## src/rtl/fp_sqrt_arbiter.sv

```systemverilog
// Round-robin arbiter sharing one multi-cycle fp_sqrt unit among N_REQ requesters.
// One operation is in flight at a time: accept -> issue -> wait (with abort timer) -> respond.
module fp_sqrt_arbiter #(
  parameter int unsigned DATA_W  = 32,
  parameter int unsigned N_REQ   = 4,
  parameter int unsigned TIMEOUT = 64
) (
  input  logic                    clk,
  input  logic                    rst,
  input  logic [N_REQ-1:0]        req_valid,
  input  logic [N_REQ*DATA_W-1:0] req_data,
  output logic [N_REQ-1:0]        req_ready,
  output logic [N_REQ-1:0]        rsp_valid,
  output logic [DATA_W-1:0]       rsp_data,
  output logic                    rsp_exc,
  input  logic [N_REQ-1:0]        rsp_ready,
  output logic                    sqrt_start,
  output logic [DATA_W-1:0]       sqrt_op,
  input  logic                    sqrt_done,
  input  logic [DATA_W-1:0]       sqrt_res,
  input  logic                    sqrt_exc,
  output logic                    busy,
  output logic                    timeout_err
);

  localparam int unsigned IDX_W = (N_REQ > 1) ? $clog2(N_REQ) : 1;
  localparam int unsigned TMR_W = (TIMEOUT > 1) ? $clog2(TIMEOUT) : 1;
  localparam logic [TMR_W-1:0] TMR_LAST = TMR_W'(TIMEOUT - 1);
  localparam logic [IDX_W-1:0] IDX_LAST = IDX_W'(N_REQ - 1);

  typedef enum logic [1:0] {
    StIdle,
    StIssue,
    StWait,
    StResp
  } state_e;

  state_e             state;
  logic [IDX_W-1:0]   grant;
  logic [N_REQ-1:0]   grant_oh;
  logic [IDX_W-1:0]   last_grant;
  logic [TMR_W-1:0]   timer;

  // Round-robin pick results
  int unsigned        cand;
  logic [IDX_W-1:0]   cand_idx;
  logic [N_REQ-1:0]   pick_oh;
  logic [IDX_W-1:0]   pick_idx;
  logic               pick_any;
  logic [DATA_W-1:0]  pick_op;
  logic               rsp_hs;

  // Round-robin search starting just after the previous winner.
  always_comb begin
    cand     = 0;
    cand_idx = '0;
    pick_oh  = '0;
    pick_idx = '0;
    pick_any = 1'b0;
    for (int unsigned k = 1; k <= N_REQ; k++) begin
      cand     = (32'(last_grant) + k) % N_REQ;
      cand_idx = IDX_W'(cand);
      if (!pick_any && req_valid[cand_idx]) begin
        pick_any          = 1'b1;
        pick_idx          = cand_idx;
        pick_oh[cand_idx] = 1'b1;
      end
    end
  end

  // Operand of the current winner.
  always_comb begin
    pick_op = '0;
    for (int i = 0; i < int'(N_REQ); i++) begin
      if (pick_oh[i]) begin
        pick_op = req_data[i*DATA_W +: DATA_W];
      end
    end
  end

  // Grant is only offered while idle and out of reset, so a dropped valid is never taken.
  always_comb begin
    req_ready = '0;
    if (state == StIdle && !rst) begin
      req_ready = pick_oh;
    end
  end

  // Only the granted requester's rsp_ready can complete the response.
  always_comb begin
    rsp_hs = |(rsp_ready & grant_oh);
  end

  assign busy = (state != StIdle);

  // Control FSM with registered outputs; sqrt_done only matters in StWait.
  always_ff @(posedge clk) begin
    if (rst) begin
      state       <= StIdle;
      grant       <= '0;
      grant_oh    <= '0;
      last_grant  <= IDX_LAST;
      timer       <= '0;
      rsp_valid   <= '0;
      rsp_data    <= '0;
      rsp_exc     <= 1'b0;
      sqrt_start  <= 1'b0;
      sqrt_op     <= '0;
      timeout_err <= 1'b0;
    end else begin
      unique case (state)
        StIdle: begin
          if (pick_any) begin
            grant      <= pick_idx;
            grant_oh   <= pick_oh;
            sqrt_op    <= pick_op;
            sqrt_start <= 1'b1;
            state      <= StIssue;
          end
        end
        StIssue: begin
          sqrt_start <= 1'b0;
          timer      <= '0;
          state      <= StWait;
        end
        StWait: begin
          if (sqrt_done) begin
            // A result on the final timer cycle still wins over the abort.
            rsp_data  <= sqrt_res;
            rsp_exc   <= sqrt_exc;
            rsp_valid <= grant_oh;
            state     <= StResp;
          end else if (timer == TMR_LAST) begin
            timeout_err <= 1'b1;
            rsp_data    <= '0;
            rsp_exc     <= 1'b1;
            rsp_valid   <= grant_oh;
            state       <= StResp;
          end else begin
            timer <= timer + TMR_W'(1);
          end
        end
        StResp: begin
          if (rsp_hs) begin
            rsp_valid  <= '0;
            last_grant <= grant;
            state      <= StIdle;
          end
        end
        default: begin
          state <= StIdle;
        end
      endcase
    end
  end

endmodule

```

## config.mk

```make
export PLATFORM = ihp-sg13g2
export DESIGN_NAME = fp_sqrt_arbiter
export DESIGN_NICKNAME = d
export VERILOG_FILES = /design/src/rtl/fp_sqrt_arbiter.sv
export SDC_FILE = /design/constraint.sdc
export NUM_CORES = 1
export LEC_CHECK = 0
export ABC_AREA = 1
export BUFFER_PORTS_ARGS = -buffer_cell sg13g2_buf_4
export CAP_MARGIN = 20
export CORE_UTILIZATION = 54
export CTS_CLUSTER_DIAMETER = 200
export DETAILED_ROUTE_END_ITERATION = 8
export PLACE_DENSITY = 0.92
export SYNTH_ARGS = -nofsm -noshare
export SYNTH_HDL_FRONTEND = slang
export SYNTH_SLANG_ARGS = --single-unit
```

## constraint.sdc

```tcl
create_clock -name clk -period 2.35 [get_ports clk]
set_clock_uncertainty 0.05 [all_clocks]
set_input_delay 0.3525 -clock clk [delete_from_list [all_inputs] [get_ports clk]]
set_output_delay 0.3525 -clock clk [all_outputs]
set_load 0.005 [all_outputs]
```

# Word-level counts from Yosys, hierarchy flattened
# Cells that the tools add are included.
[totals]
ff_bits = 87
inputBits = 172
out_inout_bits = 76
word_cells = 116
[classes]
addsub = 5
order_cmp = 8
n_eq_ne = 9
muxes = 51
bitwise_logic = 5
reduce_logical = 27
[ops]
columns = ["operator", "n"]
rows = [
  ["$mux 32", 6],
  ["$mux 4", 8],
  ["$mux 2", 8],
  ["$mux 1", 15],
  ["$lt 2x3->1 const B", 4],
  ["$mux 6", 2],
  ["$or 4x4->4", 3],
  ["$pmux 6 s2", 1],
  ["$reduce_and 3->1", 4],
  ["$reduce_bool 2->1", 5],
  ["$bmux 1 s2", 4],
  ["$demux 1 s2", 4],
  ["$ge 2x1->1 const B", 4],
  ["$logic_and 1x1->1", 8],
  ["$ne 2x2->1 const B", 4],
  ["$pmux 2 s4", 1],
  ["$pmux 4 s2", 1],
  ["$reduce_and 2->1", 4],
  ["$add 6x1->6 const B", 1],
  ["$eq 6x6->1 const B", 1],
  ["$add 2x1->2 const B", 2],
  ["$add 2x2->2 const B", 2],
  ["$and 4x4->4", 1],
  ["$eq 2x2->1 const B", 2],
  ["7 further kinds", 10],
]

# Logic depth before layout (Yosys ltp)
# Gate-level depths: netlist (run 1).
[depth]
word_depth = 17
ltp_mapped = 16
ltp_nobuf = 15

# Least setup slack after synthesis (run 1)
# No wires, ideal clock.
[synth_path]
path_kind = "input port to output port"
startpoint = "input port req_valid[0]"
endpoint = "output port req_ready[0]"
t_arrival_ps = 1158
t_required_ps = 1947
setup_slack_ps = 789
cell_stages = 11
path_buffers = 1
path_cell_list = "inv_1 nand2_1 nand2_1 nand2_1 nand3_1 o21ai_1 nand2_2 nand2_2 buf_8 inv_1 nor2_1"
[synth_via]
elab_chain_cells = 13
elab_cells_between_ends = 25
classes_between = "mux: 16; bitwise: 3; reduce/logical: 6"
[synth_rtl]
columns = ["item", "line", "text"]
rows = [
  ["start: declaration", "10", "input logic [N_REQ-1:0] req_valid,"],
  ["$bmux 1 s2", "63", "if (!pick_any && req_valid[cand_idx]) begin"],
  ["$mux 1 (implied by the code)", "63", ""],
  ["$mux 1", "63", ""],
  ["$logic_not 1->1", "63", ""],
  ["$logic_and 1x1->1", "63", ""],
  ["$mux 1", "63", ""],
  ["$logic_not 1->1", "63", ""],
  ["$logic_and 1x1->1", "63", ""],
  ["$mux 1", "63", ""],
  ["$logic_not 1->1", "63", ""],
  ["$logic_and 1x1->1", "63", ""],
  ["$mux 4 *", "63", ""],
  ["$mux 4 *", "84", "if (state == StIdle && !rst) begin"],
  ["end: declaration", "12", "output logic [N_REQ-1:0] req_ready,"],
]
# Every way passes the cells marked *; elsewhere a longest branch is shown, timed or not. The select of a mux whose other input is x is not followed.

# Worst setup path after layout (run 1)
[layout_path]
startpoint = "register last_grant[1]"
endpoint = "output port req_ready[2]"
[layout_via]
elab_chain_cells = 14
elab_cells_between_ends = 49
classes_between = "add/sub: 4; order compare: 8; mux: 24; bitwise: 3; reduce/logical: 10"
[layout_rtl]
columns = ["item", "line", "text"]
rows = [
  ["start: declaration", "41", "logic [IDX_W-1:0] last_grant;"],
  ["start signal: assignment", "146", "last_grant <= grant;"],
  ["parallel branches: the longest is 12 deep, another holds $lt 2x3->1", "-", ""],
  ["$mux 4 *", "63", ""],
  ["$mux 4 *", "84", ""],
]
# Mark *: on every way between the ends. The select of a mux whose other input is x is not followed.

==> results of run 1 <==
[layout by cell type (no fill, tap or decap), types with 3 or more instances in the layout]
| master | instances |
|---|---|
| a21oi_1 | 48 |
| a21oi_2 | 9 |
| a22oi_1 | 37 |
| buf_1 | 54 |
| buf_2 | 4 |
| buf_4 | 248 |
| buf_8 | 16 |
| dfrbpq_1 | 86 |
| inv_1 | 37 |
| inv_2 | 3 |
| nand2_1 | 130 |
| nand2_2 | 25 |
| nand3_1 | 35 |
| nor2_1 | 73 |
| nor2_2 | 21 |
| nor2b_1 | 16 |
| nor2b_2 | 21 |
| nor3_1 | 10 |
| o21ai_1 | 41 |
| tiehi | 87 |
[kinds of logic (layout without fill, tap and decap cells)]
| family | count (synthesis) | in the layout | synth area share, % |
|---|---|---|---|
| other cells | 1 | 87 | 0.0780 |
| xor+xnor | 2 | 2 | 0.312 |
| buf+inv | 74 | 365 | 8.60 |
| simple gates | 336 | 336 | 30.6 |
| compound gates | 136 | 136 | 14.6 |
| flops | 87 | 87 | 45.8 |
[cell type report]
cell class	count	area [sq um]	area share [%]
Tie cell	87	631	4.58
Timing Repair Buffer	305	4010	29.1
Clock inverter	9	49.0	0.355
Clock buffer	17	392	2.84
Inverter	34	214	1.55
Multi-Input combinational cell	474	4230	30.7
Sequential cell	87	4260	30.9
[per-layer routing]
layer   share of wire [%]  track usage (%)  vias to the layer above
Metal1                  -                -                     2826
Metal2                 50             31.5                     2468
Metal3                 46             19.9                      157
Metal5               0.10                0                        -
Metal4                3.6           0.0982                        2
[repair_timing]
item,CTS,global route
endpoints found under the setup margin,0,2
resized for setup,0,2
setup buffers,0,0
[cells in the mapped netlist]
library cell	number
a21oi_1	48
a21oi_2	9
a221oi_1	1
a22oi_1	37
and3_1	1
buf_1	17
buf_16	2
buf_2	6
buf_4	4
buf_8	11
dfrbpq_1	87
inv_1	28
inv_2	3
inv_4	2
inv_8	1
nand2_1	130
nand2_2	25
nand2b_1	2
nand3_1	35
nand4_1	2
nor2_1	73
nor2_2	21
nor2b_1	16
nor2b_2	21
nor3_1	10
o21ai_1	41
tiehi	1
xnor2_1	1
xor2_1	1
[per-stage QoR]
| step | hold slack (ns) | cell area [sq um] | cells | power [mW] | setup WS, ns |
|---|---|---|---|---|---|
| 2_1_floorplan | 0.220 | 9920 | 722 | 2.81 | 0.789 |
| 3_3_place_gp | 0.228 | 13400 | 987 | 3.21 | 0.457 |
| 3_5_place_dp | 0.239 | 13400 | 987 | 3.25 | 0.329 |
| 4_1_cts | 0.136 | 13800 | 1013 | 4.16 | 0.0996 |
| 5_1_grt | 0.119 | 13800 | 1013 | 4.32 | 0.0364 |
| 6_report | 0.143 | 13800 | 1013 | 4.15 | 0.198 |
[worst paths after layout]
kind            startpoint            to  slack [ns]
max          last_grant[1]  req_ready[2]        0.20
min               sqrt_exc       rsp_exc        0.14
min reg2reg       timer[3]      timer[3]        0.24
max reg2reg  last_grant[1]   sqrt_op[23]        0.36
[critical path, stage by stage (launching register included)]
cell      delay (ns)
dfrbpq_1        0.19
buf_1           0.19
xnor2_1         0.20
nor2_1          0.11
nor2_2          0.11
inv_2           0.06
o21ai_1         0.15
nand2_1         0.10
nand2_2         0.06
inv_4           0.05
nor2_1          0.09
buf_4           0.11
[state kept, by name (all words and copies together), names as in the netlist]
signal and count:
rsp_valid 4, grant 2, grant_oh 4, rsp_exc 1, sqrt_op 32, last_grant 2, state 2, timeout_err 1
rsp_data 32, sqrt_start 1, timer 6
[power groups by stage]
stage          Sequential [mW]  Clock [mW]  Combinational [mW]
2_1_floorplan             2.28           0               0.528
3_3_place_gp              2.29           0               0.922
3_5_place_dp              2.30           0               0.949
4_1_cts                   2.28       0.924               0.958
5_1_grt                   2.29       0.983                1.05
6_report                  2.28       0.909               0.963
==> flow_summary.toml, run 1 <==
[floorplanning]
die_w_microns = 166
die_area_sq_mm = 0.0276
nWellTaps = 0
chipHeight_microns = 166
core_area_sq_mm = 0.0168
io_pins = 248
rows = 34
start_util_pct = 55.4

[routing]
route.metal4.wl_microns = 932
ant_nets = 0
remaining_drc_errors = 0
routed_wl_microns = 25800
num_vias = 5453
first_pass_iters = 5
post_drt_wl_per_cell_microns = 25.4
viasPerCell = 5.38
route.metal3.wl_microns = 11800
drt_iter0_drc = 333
metal2_length_microns = 13000

[synthesis]
synth_cell_type_count = 29
yosys.area.top_type = "dfrbpq_1"
synth_seq_cells = 87
ys_seq_area_share_pct = 45.8
avgSynthCellArea_sq_um = 14.6
synth_top_area_share_pct = 45.8
syn_area_sq_mm = 0.00930
ys_top_cells_by_area = "dfrbpq_1, nand2_1, nor2_1, a21oi_1, a22oi_1"
yosysWarnings = 1
syn_inst = 636

[timing]
tns_ns = 0
rsz0062_at_grt = "no"
clock.fmax_mhz = 465
drv_fanout = 1
setup_violations = 0
drv_slew = 0
hold_viol = 0
fin_crit_sh_pct = 91.6
post-route-min-period_ns = 2.15
max_slew_margin_pct = 86.7
worst-slew-pin-transition_ns = 0.332

[worst_setup_path]
cp-start-kind = "flop"
cp.required_ns = 1.95
worstSetupPathType = "reg2out"
critPathMaxFanout = 8
worst_r2r_path_depth = 13
cp_data_arrival_time_ns = 1.75
endpoint_kind = "output pin"

[power_and_ir_drop]
powerDensity_mw_per_mm2 = 301
seq_power_share_pct = 54.9
swShare_pct = 22.0
vdd_drop_max_mv = 6.23
power_switching_uw = 914
power.leakage_nw = 318
clkPwrFrac_pct = 21.9
power_frac_comb_pct = 23.2
p_int_mw = 3.24

[cts]
cts.clk_slew.worst_paths_ns = 0.04
worstSkewPairLatency_ns = 0.33
holdBufCountCts = 0
htreeDepth = 4
cts_tree = "done"
clock-sinks = 87
cts_buffers = 17
root_buffer = "buf_4"
cts_buffer_depth = 2

[placement]
dp_hpwl_microns = 21400
place.gp.congestion = 0.625
port_buffers = 247

[layout]
drive_gt1_share_pct = 34.6
final_nets = 1178
diodes = 0
fillers = 631
area_delta_synth_final_pct = 48.3
utilization_pct = 82.2

[outcome]
failed_checks = "fanout limit"
status = "finished, violations left"

[job]
drv_cap = 0

[hold_path]
holdPathStages = 3
hold_path.class = "in2reg"

[global_route]
grt_max_degree = 17
antenna_found_initial = 0
grt_use_total_pct = 12.5
grt_pass1_wl_microns = 39500
grt_pass1_vias = 5621
grt.overflow.total = 0
Note: power is estimated with default switching activity, not from simulation.
==> run 2: changes to the inputs <==
- CORE_UTILIZATION: 54 -> 45
- PLACE_DENSITY: 0.92 -> 0.82
- clock period: 2.35 -> 1.9 ns (I/O delays scaled with it)
==> flow_summary.toml, run 2 (synthesized netlist as in run 1, its figures left out) <==
[timing]
worst-slew-pin-transition_ns = 0.266
timing.hold.ws_ns = 0.0941
max_slew_margin_pct = 89.4
hold_viol = 0
tns_ns = 0
clock.fmax_mhz = 558
setup_violations = 0
post-route-min-period_ns = 1.79
drv_slew = 0
drv_fanout = 1
fin_crit_sh_pct = 94.3

[routing]
remaining_drc_errors = 0
viasPerCell = 5.04
drt_iter0_drc = 314
routed_wl_microns = 25400
first_pass_iters = 4
num_vias = 5181
post_drt_wl_per_cell_microns = 24.7
ant_nets = 0

[layout]
fillers = 972
final_common_cell = "buf_4"
reg_top3 = "rsp_data: 32 flops, sqrt_op: 32 flops, timer: 6 flops"
diodes = 0
area_delta_synth_final_pct = 54.3
layout_common_cells = "buf_4, nand2_1, tiehi"
final_nets = 1192
drive_gt1_share_pct = 36.2

[global_route]
grt_pass1_vias = 5590
grt_max_degree = 17
grt_pass1_wl_microns = 38400
grt.overflow.total = 0
antenna_found_initial = 0
grt_use_total_pct = 10.7

[worst_setup_path]
rrSetupSlack_ns = 0.22
worstSetupPathType = "reg2out"
worst_r2r_path_depth = 16
timing.rr.end = "sqrt_op[4]"
cp-start-kind = "flop"
endpoint_kind = "output pin"
critPathMaxFanout = 4
reg2reg_from = "last_grant[0]"
crit_start = "last_grant[0]"
cp_data_arrival_time_ns = 1.46
cp.required_ns = 1.56
endpoint = "req_ready[0]"

[floorplanning]
chipHeight_microns = 179
die_w_microns = 179
start_util_pct = 46.5
die_area_sq_mm = 0.0320
rows = 37
nWellTaps = 0
core_area_sq_mm = 0.0200
io_pins = 248

[cts]
clock-sinks = 87
worstSkewPairLatency_ns = 0.29
cts.clk_slew.worst_paths_ns = 0.03
root_buffer = "buf_8"
cts_buffer_depth = 2
htreeDepth = 4
cts_buffers = 17
holdBufCountCts = 0
cts_tree = "done"

[outcome]
status = "finished, violations left"
failed_checks = "fanout limit"

[power_and_ir_drop]
powerDensity_mw_per_mm2 = 411
total_power_mw = 5.90
vdd_drop_max_mv = 3.08
power.leakage_nw = 470

[placement]
place.gp.congestion = 0.614
dp_hpwl_microns = 21100
port_buffers = 247

[job]
drv_cap = 0

[hold_path]
hold_path.class = "in2reg"
[run 2: what timing repair did]
item | 4_1_cts | 5_1_grt
endpoints found under the hold margin | 0 | 0
setup endpoints to repair | 4 | 4
setup buffers | 1 | 8
cloned | 0 | 0
pin swaps | 1 | 6
resized for setup | 3 | 11
[run 2: layout make-up]
| type | instances | area, sq um | share of cell area [%] |
|---|---|---|---|
| Timing Repair Buffer | 319 | 4180 | 29.1 |
| Multi-Input combinational cell | 474 | 4260 | 29.7 |
| Inverter | 34 | 214 | 1.49 |
| Clock buffer | 17 | 749 | 5.22 |
| Sequential cell | 87 | 4270 | 29.7 |
| Tie cell | 87 | 631 | 4.40 |
| Clock inverter | 9 | 49.0 | 0.341 |
[run 2: how the worst min path moves through the flow]
stage / startpoint / end / slack [ns] / cells after the start
floorplan: timer[2] / timer[2] / 0.22 / 2
global placement: timer[2] / timer[2] / 0.23 / 2
detailed placement: timer[2] / timer[2] / 0.24 / 2
CTS: rst / rsp_data[3] / 0.08 / 2
global route: rst / rsp_data[3] / 0.07 / 2
finish: rst / rsp_data[3] / 0.09 / 2
[run 2: power breakdown]
part	internal, mW	total, mW	switching [mW]
registers	2.74	2.82	0.0801
clock network	1.27	1.87	0.594
logic	0.638	1.21	0.572
[run 2: routing by layer]
| metal | global-route usage (%) | wire length [microns] |
|---|---|---|
| Metal5 | 0 | 7 |
| Metal2 | 25.1 | 12800 |
| Metal3 | 18.2 | 12100 |
| Metal4 | 0.141 | 515 |
[run 2: per-stage QoR]
step	worst slack [ns]	area (sq um)	utilization, %	cells
final	0.108	14400	71.7	1027
after global routing	-0.00570	14400	71.7	1027
after detailed placement	0.122	13400	67.2	992
after CTS	0.0196	14300	71.3	1019
after floorplan	0.414	9920	-	722
after global placement	0.187	13400	67.2	992
[run 2: worst max-delay path, stage by stage, from the launching register on]
cell,delay (ns)
dfrbpq_2,0.20
buf_2,0.09
xor2_1,0.14
nor2_2,0.07
nor2_2,0.09
inv_2,0.06
o21ai_1,0.14
nand2_2,0.08
nand2_2,0.06
inv_1,0.06
nor2_2,0.07
buf_4,0.10
==> run 3: changes to the inputs <==
- CORE_ASPECT_RATIO: not set -> 1.25
- CORE_UTILIZATION: 45 -> 46
- CTS_BUF_LIST: not set -> sg13g2_buf_4 sg13g2_buf_8
- PLACE_DENSITY: 0.82 -> 0.83
- REMOVE_ABC_BUFFERS: not set -> 1
==> flow_summary.toml, run 3 (synthesized netlist as in run 1, its figures left out) <==
[cts]
holdBufCountCts = 0
cts_tree = "done"
cts_buffer_depth = 2
cts.clk_slew.worst_paths_ns = 0.03
worstSkewPairLatency_ns = 0.23
cts_buffers = 17
htreeDepth = 4
root_buffer = "buf_8"
clock-sinks = 87

[routing]
post_drt_wl_per_cell_microns = 24.0
drt_iter0_drc = 281
route.metal4.wl_microns = 509
first_pass_iters = 4
metal2_length_microns = 12000
ant_nets = 0
num_vias = 5174
route.metal3.wl_microns = 12300
routed_wl_microns = 24800
remaining_drc_errors = 0
viasPerCell = 5.02

[layout]
multiInputGateArea_sq_mm = 0.00426
final_common_cell = "buf_4"
reg_top3 = "rsp_data: 32 flops, sqrt_op: 32 flops, timer: 6 flops"
diodes = 0
area_delta_synth_final_pct = 50.8
postLayoutCellArea_sq_mm = 0.0140
fillers = 966
final_nets = 1195
drive_gt1_share_pct = 35.7
layout_common_cells = "buf_4, nand2_1, tiehi"
seq_area_sq_mm = 0.00427

[timing]
timing.hold.ws_ns = 0.180
post-route-min-period_ns = 1.82
clock.fmax_mhz = 550
max_slew_margin_pct = 85.4
worst-slew-pin-transition_ns = 0.367
fin_crit_sh_pct = 95.8
hold_viol = 0
drv_fanout = 1
drv_slew = 0
setup_violations = 0

[placement]
port_buffers = 247
dp_hpwl_microns = 20700
place.gp.congestion = 0.627
dpl_cell_area_sq_mm = 0.0134

[hold_path]
hold_start = "sqrt_exc"
hold_path.class = "in2reg"

[job]
drv_cap = 0

[power_and_ir_drop]
vdd_drop_max_mv = 10.6
powerDensity_mw_per_mm2 = 369
power.leakage_nw = 456

[global_route]
grt_pass1_vias = 5387
grt_use_total_pct = 10.6
grt_pass1_wl_microns = 37200
grt_max_degree = 17
antenna_found_initial = 0
grt.overflow.total = 0

[worst_setup_path]
crit_start = "last_grant[0]"
cp-start-kind = "flop"
reg2reg_from = "last_grant[0]"
cp_top_family = "buffers and inverters"
cp_data_arrival_time_ns = 1.48
critPathMaxFanout = 8
rrSetupSlack_ns = 0.13
max_stage_delay_ns = 0.21
worst_path_max_delay_cell = "dfrbpq_2"
cp_common_cell = "nand2_2"
endpoint_kind = "output pin"
critPathBufInv = 6
cp_cell_sequence = "buf_8 > inv_8 > nand2_1 > nand2_2 > nand2_2 > nand3_1 > buf_4 > o21ai_1 > buf_1 > nand2_2 > nand2_2 > inv_1 > nor2_1 > buf_4"
cp.required_ns = 1.56
worstSetupPathType = "reg2out"

[floorplanning]
die_area_sq_mm = 0.0315
start_util_pct = 47.4
chipHeight_microns = 194
die_w_microns = 162
nWellTaps = 0
io_pins = 248
core_area_sq_mm = 0.0196
rows = 41

[outcome]
failed_checks = "fanout limit"
status = "finished, violations left"
[run 3: cell count changes in the layout (fill, tap and decap cells not counted), moves of 2 or more]
cell,delta
buf_8,+16
buf_1,+7
nor2_2,-2
nand2_2,+2
buf_16,-16
nand2_1,-2
nor2_1,+2
buf_2,-5
[run 3: per-layer routing]
layer | share of wire, % | global-route usage (%)
Metal5 | 0 | 0
Metal3 | 50 | 18.5
Metal2 | 48 | 24.6
Metal4 | 2.1 | 0.160
[run 3: timing repair]
action / CTS / global route
setup endpoints to repair: 3 / 9
pin swaps: 0 / 2
hold endpoints to repair: 0 / 0
setup buffers: 0 / 10
gates resized for setup: 3 / 10
[run 3: power by group]
group	internal (mW)	switching (mW)	total, mW
registers	2.74	0.0796	2.82
clock network	0.665	0.468	1.13
logic	0.645	0.574	1.22
[run 3: worst reg2reg max path, stage delays in order, from the launching register on]
cell and delay, ns:
dfrbpq_2 0.21, buf_8 0.10, inv_8 0.03, nand2_1 0.04, nand2_2 0.06, nand2_2 0.05
nand3_1 0.10, buf_4 0.11, o21ai_1 0.12, buf_1 0.11, nand2_2 0.05, nand2_2 0.04
buf_2 0.13, buf_1 0.21, a21oi_1 0.10, nor2b_1 0.10, nor2_2 0.04
[run 3: path summary, 6_finish.rpt]
path                            depth (start not counted)      endpoint
worst max-delay path                                   14  req_ready[0]
worst min-delay path                                    3       rsp_exc
worst max register to register                         16    sqrt_op[2]
worst min register to register                          2      timer[3]
[run 3: metrics by stage]
stage | cells | setup TNS, ns | worst slack (ns) | power (mW) | utilization (%)
floorplan | 682 | -7.09 | -0.273 | 3.38 | -
CTS | 1020 | 0 | 0.00346 | 5.18 | 70.8
global placement | 994 | 0 | 0.141 | 4.02 | 68.4
detailed placement | 994 | 0 | 0.130 | 4.04 | 68.4
finish | 1030 | 0 | 0.0807 | 5.17 | 71.4
global route | 1030 | -0.200 | -0.0452 | 5.41 | 71.4
[run 3: area by class of cell]
| class | instances | area share [%] |
|---|---|---|
| Clock buffer | 17 | 2.86 |
| Clock inverter | 9 | 0.349 |
| Inverter | 34 | 1.53 |
| Multi-Input combinational cell | 474 | 30.4 |
| Sequential cell | 87 | 30.4 |
| Tie cell | 87 | 4.50 |
| Timing Repair Buffer | 322 | 30.0 |
